### config.mk
export PLATFORM = asap7
export DESIGN_NAME = alu_divider
export DESIGN_NICKNAME = d
export VERILOG_FILES = /design/src/rtl/alu_divider.sv
export SDC_FILE = /design/constraint.sdc
export NUM_CORES = 1
export LEC_CHECK = 0
export BUFFER_PORTS_ARGS = -buffer_cell BUFx2_ASAP7_75t_R
export CORE_UTILIZATION = 45
export CORNER = BC
export CTS_BUF_LIST = BUFx4_ASAP7_75t_R BUFx8_ASAP7_75t_R BUFx16f_ASAP7_75t_R
export CTS_CLUSTER_DIAMETER = 15
export CTS_CLUSTER_SIZE = 40
export DETAILED_ROUTE_END_ITERATION = 7
export GPL_ROUTABILITY_DRIVEN = 1
export HOLD_SLACK_MARGIN = 8.0
export MAX_ROUTING_LAYER = M5
export PLACE_DENSITY = 0.78
export SYNTH_ARGS = -nofsm -noshare
export SYNTH_HDL_FRONTEND = slang
export SYNTH_SLANG_ARGS = --single-unit
### constraint.sdc
# times in ps, capacitances in fF
create_clock -name clk -period 590 [get_ports clk]
set_input_delay 177 -clock clk [delete_from_list [all_inputs] [get_ports clk]]
set_output_delay 177 -clock clk [all_outputs]
set_load 1 [all_outputs]
### src/rtl/alu_divider.sv
// Multi-cycle unsigned restoring divider: DIVIDEND_W / DIVISOR_W -> quotient, remainder.
// Optional macro ALU_DIV_EARLY_EXIT_EN: finish in one cycle when dividend < divisor.
module alu_divider #(
    parameter int unsigned DIVIDEND_W = 8,
    parameter int unsigned DIVISOR_W  = 4
) (
    input  logic                  clk,
    input  logic                  rst,
    input  logic                  start,
    input  logic [DIVIDEND_W-1:0] dividend,
    input  logic [DIVISOR_W-1:0]  divisor,
    output logic                  busy,
    output logic                  done,
    output logic [DIVIDEND_W-1:0] quotient,
    output logic [DIVISOR_W-1:0]  remainder,
    output logic                  div_by_zero
);

    localparam int unsigned RW    = DIVISOR_W + 1;
    localparam int unsigned PW    = DIVISOR_W + 2;
    localparam int unsigned CNT_W = $clog2(DIVIDEND_W + 1);

    localparam logic [1:0] S_IDLE = 2'd0;
    localparam logic [1:0] S_RUN  = 2'd1;
    localparam logic [1:0] S_DONE = 2'd2;

    logic [1:0]            state_q, state_d;
    logic [DIVIDEND_W-1:0] dvd_q, dvd_d;
    logic [DIVISOR_W-1:0]  dsr_q, dsr_d;
    logic [RW-1:0]         rem_q, rem_d;
    logic [CNT_W-1:0]      cnt_q, cnt_d;
    logic [DIVIDEND_W-1:0] quo_q, quo_d;
    logic [DIVISOR_W-1:0]  rmd_q, rmd_d;
    logic                  dbz_q, dbz_d;
    logic                  busy_q, busy_d;
    logic                  done_q, done_d;

    logic [PW-1:0]         partial;
    logic                  ge;
    logic [RW-1:0]         rem_step;
    logic [DIVIDEND_W-1:0] dvd_step;

    // One restoring step; the dividend register doubles as the quotient shift register.
    always_comb begin
        partial  = {rem_q, dvd_q[DIVIDEND_W-1]};
        ge       = (partial >= PW'(dsr_q));
        rem_step = ge ? RW'(partial - PW'(dsr_q)) : RW'(partial);
        dvd_step = {dvd_q[DIVIDEND_W-2:0], ge};
    end

    always_comb begin
        state_d = state_q;
        dvd_d   = dvd_q;
        dsr_d   = dsr_q;
        rem_d   = rem_q;
        cnt_d   = cnt_q;
        quo_d   = quo_q;
        rmd_d   = rmd_q;
        dbz_d   = dbz_q;
        case (state_q)
            S_RUN: begin
                rem_d = rem_step;
                dvd_d = dvd_step;
                cnt_d = cnt_q + CNT_W'(1);
                if (cnt_q == CNT_W'(DIVIDEND_W - 1)) begin
                    state_d = S_DONE;
                    quo_d   = dvd_step;
                    rmd_d   = DIVISOR_W'(rem_step);
                end
            end
            default: begin
                // IDLE and DONE both accept a new operation
                state_d = S_IDLE;
                if (start) begin
                    dvd_d = dividend;
                    dsr_d = divisor;
                    rem_d = '0;
                    cnt_d = '0;
                    dbz_d = 1'b0;
                    if (divisor == '0) begin
                        state_d = S_DONE;
                        quo_d   = '1;
                        rmd_d   = '0;
                        dbz_d   = 1'b1;
                    end
`ifdef ALU_DIV_EARLY_EXIT_EN
                    else if (dividend < DIVIDEND_W'(divisor)) begin
                        state_d = S_DONE;
                        quo_d   = '0;
                        rmd_d   = dividend[DIVISOR_W-1:0];
                    end
`endif
                    else begin
                        state_d = S_RUN;
                    end
                end
            end
        endcase
        busy_d = (state_d == S_RUN);
        done_d = (state_d == S_DONE);
    end

    always_ff @(posedge clk) begin
        if (rst) begin
            state_q <= S_IDLE;
            dvd_q   <= '0;
            dsr_q   <= '0;
            rem_q   <= '0;
            cnt_q   <= '0;
            quo_q   <= '0;
            rmd_q   <= '0;
            dbz_q   <= 1'b0;
            busy_q  <= 1'b0;
            done_q  <= 1'b0;
        end else begin
            state_q <= state_d;
            dvd_q   <= dvd_d;
            dsr_q   <= dsr_d;
            rem_q   <= rem_d;
            cnt_q   <= cnt_d;
            quo_q   <= quo_d;
            rmd_q   <= rmd_d;
            dbz_q   <= dbz_d;
            busy_q  <= busy_d;
            done_q  <= done_d;
        end
    end

    assign busy        = busy_q;
    assign done        = done_q;
    assign quotient    = quo_q;
    assign remainder   = rmd_q;
    assign div_by_zero = dbz_q;

endmodule

# == After elaboration in Yosys (flattened, before gate mapping) ==
# Index checks and enable logic that the tools add are counted.
# totals
elab_cells,44
output_inout_bits,15
inputBits,15
reg_bits,38
# classes
bitwise_logic,1
reduce_logical,5
n_eq_ne,5
add_sub_neg,2
n_lt_le_gt_ge,1
n_mux,20
# ops
op,n
8-bit 2-to-1 mux,6
4-bit 2-to-1 mux,6
5-bit 2-to-1 mux,3
2-bit 2-to-1 mux,4
6-bit by 4-bit >= comparator with 1-bit output,1
5-bit by 4-bit subtractor with 5-bit output,1
4-bit by 1-bit adder with 4-bit output (second input constant),1
2-bit by 1-bit == test with 1-bit output (second input constant),2
4-bit by 3-bit == test with 1-bit output (second input constant),1
4-bit logical NOT,1
2-bit nonzero test,2
3-bit AND reduction,1
2-bit == test (second input constant),1
2-bit inequality test (second input constant),1
2-bit AND reduction,1
1-bit 2-to-1 mux,1
1-bit NOT,1

# == Longest topological paths before layout ==
# Gate-level depths: netlist of the first run.
# logic_depth
depth_word,5
ltp_mapped,8
ltp_nobuf,8

# == Worst setup path after synthesis of the first run ==
# No wires, ideal clock.
# synth_path
path_type,input to register
start,input port start
end,register rmd_q[3] (netlist: remainder[3])
setup_slack_ps,296.8
cell_stages,5
n_path_buf,0
t_required_ps,574.7
setup_time_ps,15.3
arrival_ps,277.8
cell_sequence,INVx1 AO21x1 OAI21x1 AND2x2 AO221x1
# synth_via
elab_chain_cells,2
# synth_lines
element,line,source
from (decl),9,"input logic start,"
2-bit nonzero test (no line),n/a,
3-bit AND reduction (no line),n/a,
to (signal assigned),122,rmd_q <= rmd_d;
to (decl),33,"logic [DIVISOR_W-1:0] rmd_q, rmd_d;"
# Every way passes these cells.
# A chain may end at the register's enable or synchronous reset.

# == Worst setup path in the final report of the first run ==
# Ends and elaborated chain as after synthesis.

==> results of run 1 <==
-- flip-flops by register name, summed over array words and instances (netlist names) --
register and flops:
rem_q 5, state_q 1, div_by_zero 1, busy 1, remainder 4, dvd_q 8
quotient 8, cnt_q 4, dsr_q 4
-- logic make-up after synthesis --
family	synth area share, %
flip-flops	39.6
adder cells (fa/ha/maj)	0.769
XOR/XNOR	1.87
buffers and inverters	9.34
AND/OR/NAND/NOR	17.5
AO/OA/AOI/OAI	31.0
-- power by group through the flow --
stage	Combinational (uW)	Sequential (uW)	Clock (uW)
final	39.0	102	65.0
after detailed placement	39.0	105	0
after floorplan	34.4	104	0
after global placement	38.6	105	0
after global routing	40.9	102	67.3
after CTS	39.1	102	64.9
-- routing by layer --
layer	routed length [um]	vias up
M4	29	23
M1	-	753
M6	0	0
M2	185	988
M7	0	-
M3	222	87
M5	24	0
-- metrics by stage --
| stage | power [uW] | std cells | hold slack [ps] |
|---|---|---|---|
| floorplan | 139 | 205 | 39.0 |
| global placement | 143 | 279 | 40.7 |
| detailed placement | 144 | 279 | 40.4 |
| CTS | 206 | 286 | 40.7 |
| global route | 210 | 286 | 42.7 |
| finish | 206 | 286 | 40.5 |
-- synth_stat cells --
| cell type | number | area share, % |
|---|---|---|
| NAND3x2 | 1 | 1.1 |
| AO22x1 | 2 | 0.99 |
| BUFx6f | 1 | 0.55 |
| OA21x2 | 8 | 3.1 |
| NOR2x1 | 6 | 2.0 |
| AND4x2 | 1 | 0.44 |
| OR4x1 | 1 | 0.38 |
| XNOR2x2 | 1 | 0.60 |
| INVx5 | 1 | 0.38 |
| OA211x2 | 23 | 10 |
| NAND2x1 | 9 | 3.0 |
| AO221x1 | 3 | 1.6 |
| OAI22x1 | 1 | 0.55 |
| AO32x1 | 1 | 0.44 |
| OR2x2 | 1 | 0.33 |
| OA22x2 | 1 | 0.55 |
| AOI211x1 | 7 | 4.6 |
| AOI21x1 | 8 | 3.5 |
| OR3x2 | 1 | 0.38 |
| AO22x2 | 1 | 0.55 |
| XOR2x2 | 1 | 0.60 |
| INVx2 | 1 | 0.22 |
| AND2x2 | 8 | 2.6 |
| FAx1 | 1 | 0.77 |
| AO21x1 | 11 | 3.6 |
| BUFx2 | 10 | 2.7 |
| DFFHQNx1 | 36 | 40 |
| AND3x1 | 7 | 2.3 |
| INVx1 | 33 | 5.4 |
| OAI21x1 | 3 | 1.3 |
| XNOR2x1 | 1 | 0.66 |
| OR3x1 | 15 | 4.9 |
-- worst max-delay path, delay by kind of cell --
family / cells / cell delay (ps)
and+or+nand+nor: 1 / 20
buffers and inverters: 2 / 56
AOI/OAI and AO/OA: 3 / 85
-- area by class of cell --
type,count,area share (%)
Tap cell,56,5.39
Clock buffer,7,2.84
Timing Repair Buffer,29,6.98
Inverter,35,5.30
Sequential cell,36,34.7
Multi-Input combinational cell,123,44.8
-- path summary, 6_finish.rpt --
path | endpoint | slack, ps | cells past startpoint
hold / removal | dvd_q[1] | 40 | 1
hold reg to reg | dvd_q[1] | 40 | 1
setup reg to reg | remainder[2] | 373 | 8
setup / recovery | remainder[3] | 280 | 6
==> metrics.md, run 1 <==
| Metric | Value |
|---|---|
| Slew HR | `61.0%` |
| Filler cells | `313` |
| Switching Fraction | `about a quarter` |
| Ys Warns | `1` |
| DP Area | `29.4 sq um` |
| Fmax | `between 3000 and 4000 MHz` |
| CP Launch Type | `primary input` |
| Sequential-to-total area share from yosys stat | `39.6%` |
| # H-tree levels | `2` |
| RSZ-0062 raised after global routing | `no` |
| GRT overflow | `0` |
| Hold Crit Class | `register to register` |
| TNS Setup | `0 ps` |
| Initial Utilization | `46.1%` |
| Setup Buffers After CTS | `0` |
| Worst Slack Setup Final | `280 ps` |
| Residual DRC count | `0` |
| Share of cells above drive strength 1 | `37.0%` |
| Core Util, Final | `52.6%` |
| Hold path start | `dvd_q[0]` |
| Final ANT Viol Nets | `0` |
| Psw | `about 55 uW` |
| Pre-Repair DR Iteration Count | `2` |
| GRT M2 Usage | `14.0%` |
| Most frequent cells in the layout | `DFFHQNx1 (36), INVx1 (33), BUFx2 (29), OA211x2 (23), OR3x1 (15)` |
| CP Max Fanout | `21` |
| Most common cell after layout, fill and taps aside | `DFFHQNx1` |
| CP arrival | `around 340 ps` |
| Int Pwr | `151 uW` |
| Max rail drop VDD | `0.00184 V` |
| Netlist cell types | `32` |
| CTS Sinks | `36` |
| WP data required | `623 ps` |
| Total core area | `57.6 sq um` |
| Critical path type | `primary input to register` |
| Cell area after layout | `30.3 sq um` |
| Die W | `9.68 um` |
| TritonCTS Buffers | `5` |
| Avg WL per Cell | `1.61 um` |
| Avg Vias per Cell | `6.47` |
| DP Worst Slack | `about 240 ps` |
| Grt M4 use | `about 1.8%` |
| Final #Nets | `246` |
| GR Util M3 | `13.0%` |
| CTS root buf | `BUFx4` |
| Via count | `1851` |
| Slew Viols, Final | `0` |
| Critical path origin | `start` |
| Final-report hold violation count | `0` |
| Storage cell area | `10.5 sq um` |
| Total GRT Usage | `8.42%` |
| Tcrit/Tclk final | `52.5%` |
| CTS tree | `done` |
| Clock period minus worst slack | `310 ps` |
| Combinational Power Share | `19.0%` |
| # rows | `28` |
| Reg-to-Reg Start | `dsr_q[0]` |
| Footprint of the multi-input gates | `between 10 and 15 sq um` |
| IO Pins | `30` |
| PortBufs | `29` |
| Worst Clk Skew | `2.31 ps` |
| Post-Synthesis Cells | `205` |
| Clk slew on worst S/H paths | `16 ps` |
| CP peak stage delay | `33 ps` |
| Routed WL | `461 um` |
| GRT busiest layer | `M2` |
| Worst-Margin Slew | `125 ps` |
| Clk network pwr share | `31.6%` |
| Die area | `93.7 sq um` |
| Largest net degree at the start of global routing | `27` |
| Seq pwr share | `49.4%` |
| Vias in the first global route | `between 1500 and 2000` |
| GPL Wtd Cong | `0.537` |
| Layout area overhead | `14.1%` |
| Die height | `9.68 um` |
| Status | `finished clean` |
| CP max stage cell | `AO21x1` |
| Clock latency at the later pin of the worst-skew pair | `approximately 40 ps` |
| Final setup vio count | `0` |
| # diodes | `0` |
| CTS Hold Bufs | `0` |
| Leak | `between 0.015 and 0.02 uW` |
| Mean post-synth cell area | `0.129 sq um` |
| Max Cap Viol | `0` |
| Initial DRC count | `29` |
| CTS Buffer Depth | `2` |
| Yosys reg bits | `36` |
| Mapped Nets | `221` |
| Crit. End Element | `register` |
| DP Wirelength | `~340 um` |
| Mapped cell area | `about 27 sq um` |
| Critical-path cell list | `BUFx2 -> INVx1 -> AO21x1 -> OAI21x1 -> AND2x2 -> AO221x1` |
| First-pass GRT wire length | `771 um` |
| Pwr dens | `6800 nW/um^2` |
| PostCTS Resize Cnt | `0` |
(Power assumes the default switching activity.)
==> run 2: changes to the inputs <==
--- a/config.mk
+++ b/config.mk
@@ -5,6 +5,7 @@
 export SDC_FILE = /design/constraint.sdc
 export NUM_CORES = 1
 export LEC_CHECK = 0
+export ABC_AREA = 1
 export BUFFER_PORTS_ARGS = -buffer_cell BUFx2_ASAP7_75t_R
 export CORE_UTILIZATION = 45
 export CORNER = BC
@@ -15,7 +16,7 @@
 export GPL_ROUTABILITY_DRIVEN = 1
 export HOLD_SLACK_MARGIN = 8.0
 export MAX_ROUTING_LAYER = M5
-export PLACE_DENSITY = 0.78
+export PLACE_DENSITY = 0.8
 export SYNTH_ARGS = -nofsm -noshare
 export SYNTH_HDL_FRONTEND = slang
 export SYNTH_SLANG_ARGS = --single-unit
==> constraint.sdc (replaced) <==
# times in ps, capacitances in fF
create_clock -name clk -period 260 [get_ports clk]
set_input_delay 78 -clock clk [delete_from_list [all_inputs] [get_ports clk]]
set_output_delay 78 -clock clk [all_outputs]
set_load 1 [all_outputs]
==> run 2 against run 1 <==
Net effect:
- final cell count grew 9.1%
- design area grew 5.4%
- clock power grew 130%
- synthesized cell count grew 9.8%
- combinational power grew to 3.3 times the previous value
- register-to-register slack lost 330 ps
- routed wire length grew 3.3%
- first-iteration DRC count shrank 34%
- synthesized area grew 5.5%
- sequential cell count is the same
- non-clock buffer count grew 4
- core utilization grew 1.3 points
- highest routed layer unchanged
==> metrics.md, run 2 <==
| Metric | Value |
|---|---|
| Synth cell count leaders | `DFFHQNx1 (36), INVx1 (36), AO21x1 (33)` |
| Fmax | `4680 MHz` |
| WL M4 | `42 um (+45%)` |
| Top cell type's share of synthesized area | `37.5% (-2.1 points)` |
| Status | `finished clean` |
| Hold Crit Class | `register to register` |
| Critical path origin | `dvd_q[7]` |
| # rows | `28 (unchanged)` |
| Via count | `1876 (+1.4%)` |
| Clk slew on worst S/H paths | `16 ps (about the same)` |
| Clock latency at the later pin of the worst-skew pair | `41 ps (about the same)` |
| Mean post-synth cell area | `0.124 sq um (-3.9%)` |
| CP Buf/Inv Count | `2 (unchanged)` |
| Synth area leaders | `DFFHQNx1 (38%), AOI21x1 (11%), AO21x1 (10%), INVx1 (5.6%), NOR2x1 (4.1%)` |
| Final #Nets | `271 (+10%)` |
| Routed WL | `476 um (+3.3%)` |
| DP Worst Slack | `38.4 ps (-197 ps)` |
| Worst-Margin Slew | `84.1 ps (-40.6 ps)` |
| Slew Viols, Final | `0 (unchanged)` |
| Final setup vio count | `0 (unchanged)` |
| Slew HR | `73.7% (+13 points)` |
| CP max stage cell | `DFFHQNx1` |
| DP Wirelength | `359 um (+6.6%)` |
| Min-Delay Path Depth | `2 (+1)` |
| CTS Hold Bufs | `0 (unchanged)` |
| CTS root buf | `BUFx4` |
| Tcrit/Tclk final | `between 80% and 90%` |
| Die area | `97.8 sq um (+4.3%)` |
| TNS Setup | `0 ps (unchanged)` |
| Layout area overhead | `14.0% (about the same)` |
| Mapped cell area | `28.0 sq um (+5.5%)` |
| GPL Wtd Cong | `0.560 (+4.4%)` |
| Worst Reg-to-Reg Cells | `8 (unchanged)` |
| Initial DRC count | `19 (-34%)` |
| First-pass GRT wire length | `827 um (+7.3%)` |
| Mapped Nets | `241 (+9.0%)` |
| Sequential-to-total area share from yosys stat | `37.5% (-2.1 points)` |
| Yosys reg bits | `36 (unchanged)` |
| Die height | `9.89 um (+2.1%)` |
| Reg2reg end | `rem_q[2]` |
| # diodes | `0 (unchanged)` |
| Initial Utilization | `47.3% (+1.2 points)` |
| M3 wire len | `216 um (-2.7%)` |
| PortBufs | `29 (unchanged)` |
| Worst Clk Skew | `2.36 ps (+0.0492 ps)` |
| Avg Vias per Cell | `6.01 (-7.1%)` |
| Footprint of the multi-input gates | `14.4 sq um (+6.3%)` |
| Largest net degree at the start of global routing | `16 (-41%)` |
| GRT overflow | `0 (unchanged)` |
| CP peak stage delay | `48 ps (+15 ps)` |
| Storage cell area | `10.5 sq um (unchanged)` |
| Leak | `0.0184 uW (+5.4%)` |
| # H-tree levels | `2 (unchanged)` |
| Total GRT Usage | `8.43% (+0.012 points)` |
| CTS Buffer Depth | `2 (unchanged)` |
| PostCTS Resize Cnt | `0 (unchanged)` |
| Residual DRC count | `0 (unchanged)` |
| WP data required | `289 ps (-334 ps)` |
| Most frequent cells in the layout | `INVx1 (36), DFFHQNx1 (36), AO21x1 (33), BUFx2 (29), AOI21x1 (27)` |
| Filler cells | `319 (+1.9%)` |
| Die W | `9.89 um (+2.1%)` |
| CP Launch Type | `register` |
| Final ANT Viol Nets | `0 (unchanged)` |
| CTS Sinks | `36 (unchanged)` |
| Final-report hold violation count | `0 (unchanged)` |
| Avg WL per Cell | `1.53 um (-5.4%)` |
| M2 Wirelength | `206 um (+11%)` |
| Ys Warns | `1 (unchanged)` |
| IO Pins | `30 (unchanged)` |
| Hold path start | `dvd_q[2]` |
| RSZ-0062 raised after global routing | `no` |
| Total core area | `59.2 sq um (+2.8%)` |
| Worst Slack Setup Final | `46.3 ps (-234 ps)` |
| Pwr dens | `16200 nW/um^2 (+140%)` |
| Register-to-register setup slack | `46 ps (-327 ps)` |
| Max Cap Viol | `0 (unchanged)` |
| Hold Path End | `dvd_q[2]` |
| Most used DFF post-synth | `DFFHQNx1` |
| Max rail drop VDD | `0.00320 V (+74%)` |
| CP Max Fanout | `8 (-62%)` |
| Reg-to-Reg Start | `dvd_q[7]` |
| Critical path type | `register to register` |
| Setup Buffers After CTS | `0 (unchanged)` |
| Share of cells above drive strength 1 | `29.7% (-7.3 points)` |
| Vias in the first global route | `1849 (+3.7%)` |
| Fraction of registers with async set/reset | `0% (unchanged)` |
| Post-Synthesis Cells | `225 (+9.8%)` |
| CTS tree | `done` |
| Pre-Repair DR Iteration Count | `3 (+1)` |
| Crit-path leading delay family | `compound AO/OA/AOI/OAI gates` |
| Synth area leader | `DFFHQNx1` |
| TritonCTS Buffers | `5 (unchanged)` |
| Critical-path cell list | `INVx1 -> NOR2x1 -> FAx1 -> INVx1 -> OAI21x1 -> AND2x2 -> OAI21x1 -> AOI21x1` |
| Netlist cell types | `28 (-13%)` |
| CP arrival | `243 ps (-100 ps)` |
| Clock period minus worst slack | `214 ps` |
| Crit. End Element | `register` |
run 2: changes by cell type after synthesis, moves of 4 or more:
cell,delta
AO21x1,+22
AOI21x1,+19
OA211x2,-18
OR3x1,-15
AOI211x1,-7
BUFx2,-7
NOR2x1,+7
NOR2x2,+4
OAI21x1,+4
run 2: how the worst max path moves through the flow:
stage / depth (start not counted) / slack [ps] / end
2_1_floorplan: 8 / 62 / remainder[0]
3_3_place_gp: 6 / 40 / remainder[2]
3_5_place_dp: 6 / 38 / quotient[1]
4_1_cts: 8 / 46 / rem_q[2]
5_1_grt: 8 / 37 / rem_q[2]
6_report: 8 / 46 / rem_q[2]
run 2: kinds of logic (layout without fill, tap and decap cells):
logic type               after synthesis  after routing  synth area share, %
AND/OR/NAND/NOR                       50             50                 17.5
adder cells (fa/ha/maj)                1              1                0.729
AO/OA/AOI/OAI                         80             80                 29.8
flip-flops                            36             36                 37.5
XOR/XNOR                               6              6                 3.49
buffers and inverters                 52             83                 11.0
run 2: report_power, final:
part           switching (uW)  internal (uW)  total [uW]
registers                12.2            226         238
clock network            68.5           81.3         150
logic                    70.5           58.1         129
run 2: final cells by class:
type	instances	share of cell area (%)
Timing Repair Buffer	33	7.72
Clock buffer	8	2.79
Multi-Input combinational cell	137	45.2
Sequential cell	36	32.9
Inverter	42	6.30
Tap cell	56	5.12
run 2: through the flow:
stage	total power, uW	cells	cell area (sq um)	hold WS (ps)	utilization, %
after floorplan	359	225	28.0	43.8	-
after global placement	373	304	31.0	44.9	52.4
after detailed placement	374	304	31.0	44.8	52.4
after CTS	518	312	31.9	45.3	53.9
after global routing	530	312	31.9	46.6	53.9
final	516	312	31.9	45.7	53.9
run 2: worst reg2reg max path: cells and delay by family, from the launching register on:
family / cells / stage delay [ps]
AO/OA/AOI/OAI: 3 / 57
adder cells (fa/ha/maj): 1 / 24
buffers and inverters: 2 / 39
flip-flops: 1 / 48
AND/OR/NAND/NOR: 2 / 34
run 2: per-layer routing:
metal | GRT usage, % | share of wire, % | up-vias
M3 | 12.0 | 45 | 77
M6 | - | 0 | 0
M2 | 15.2 | 43 | 1004
M1 | - | - | 780
M5 | 1.94 | 2.3 | 0
M7 | - | 0 | -
M4 | 2.48 | 8.8 | 15
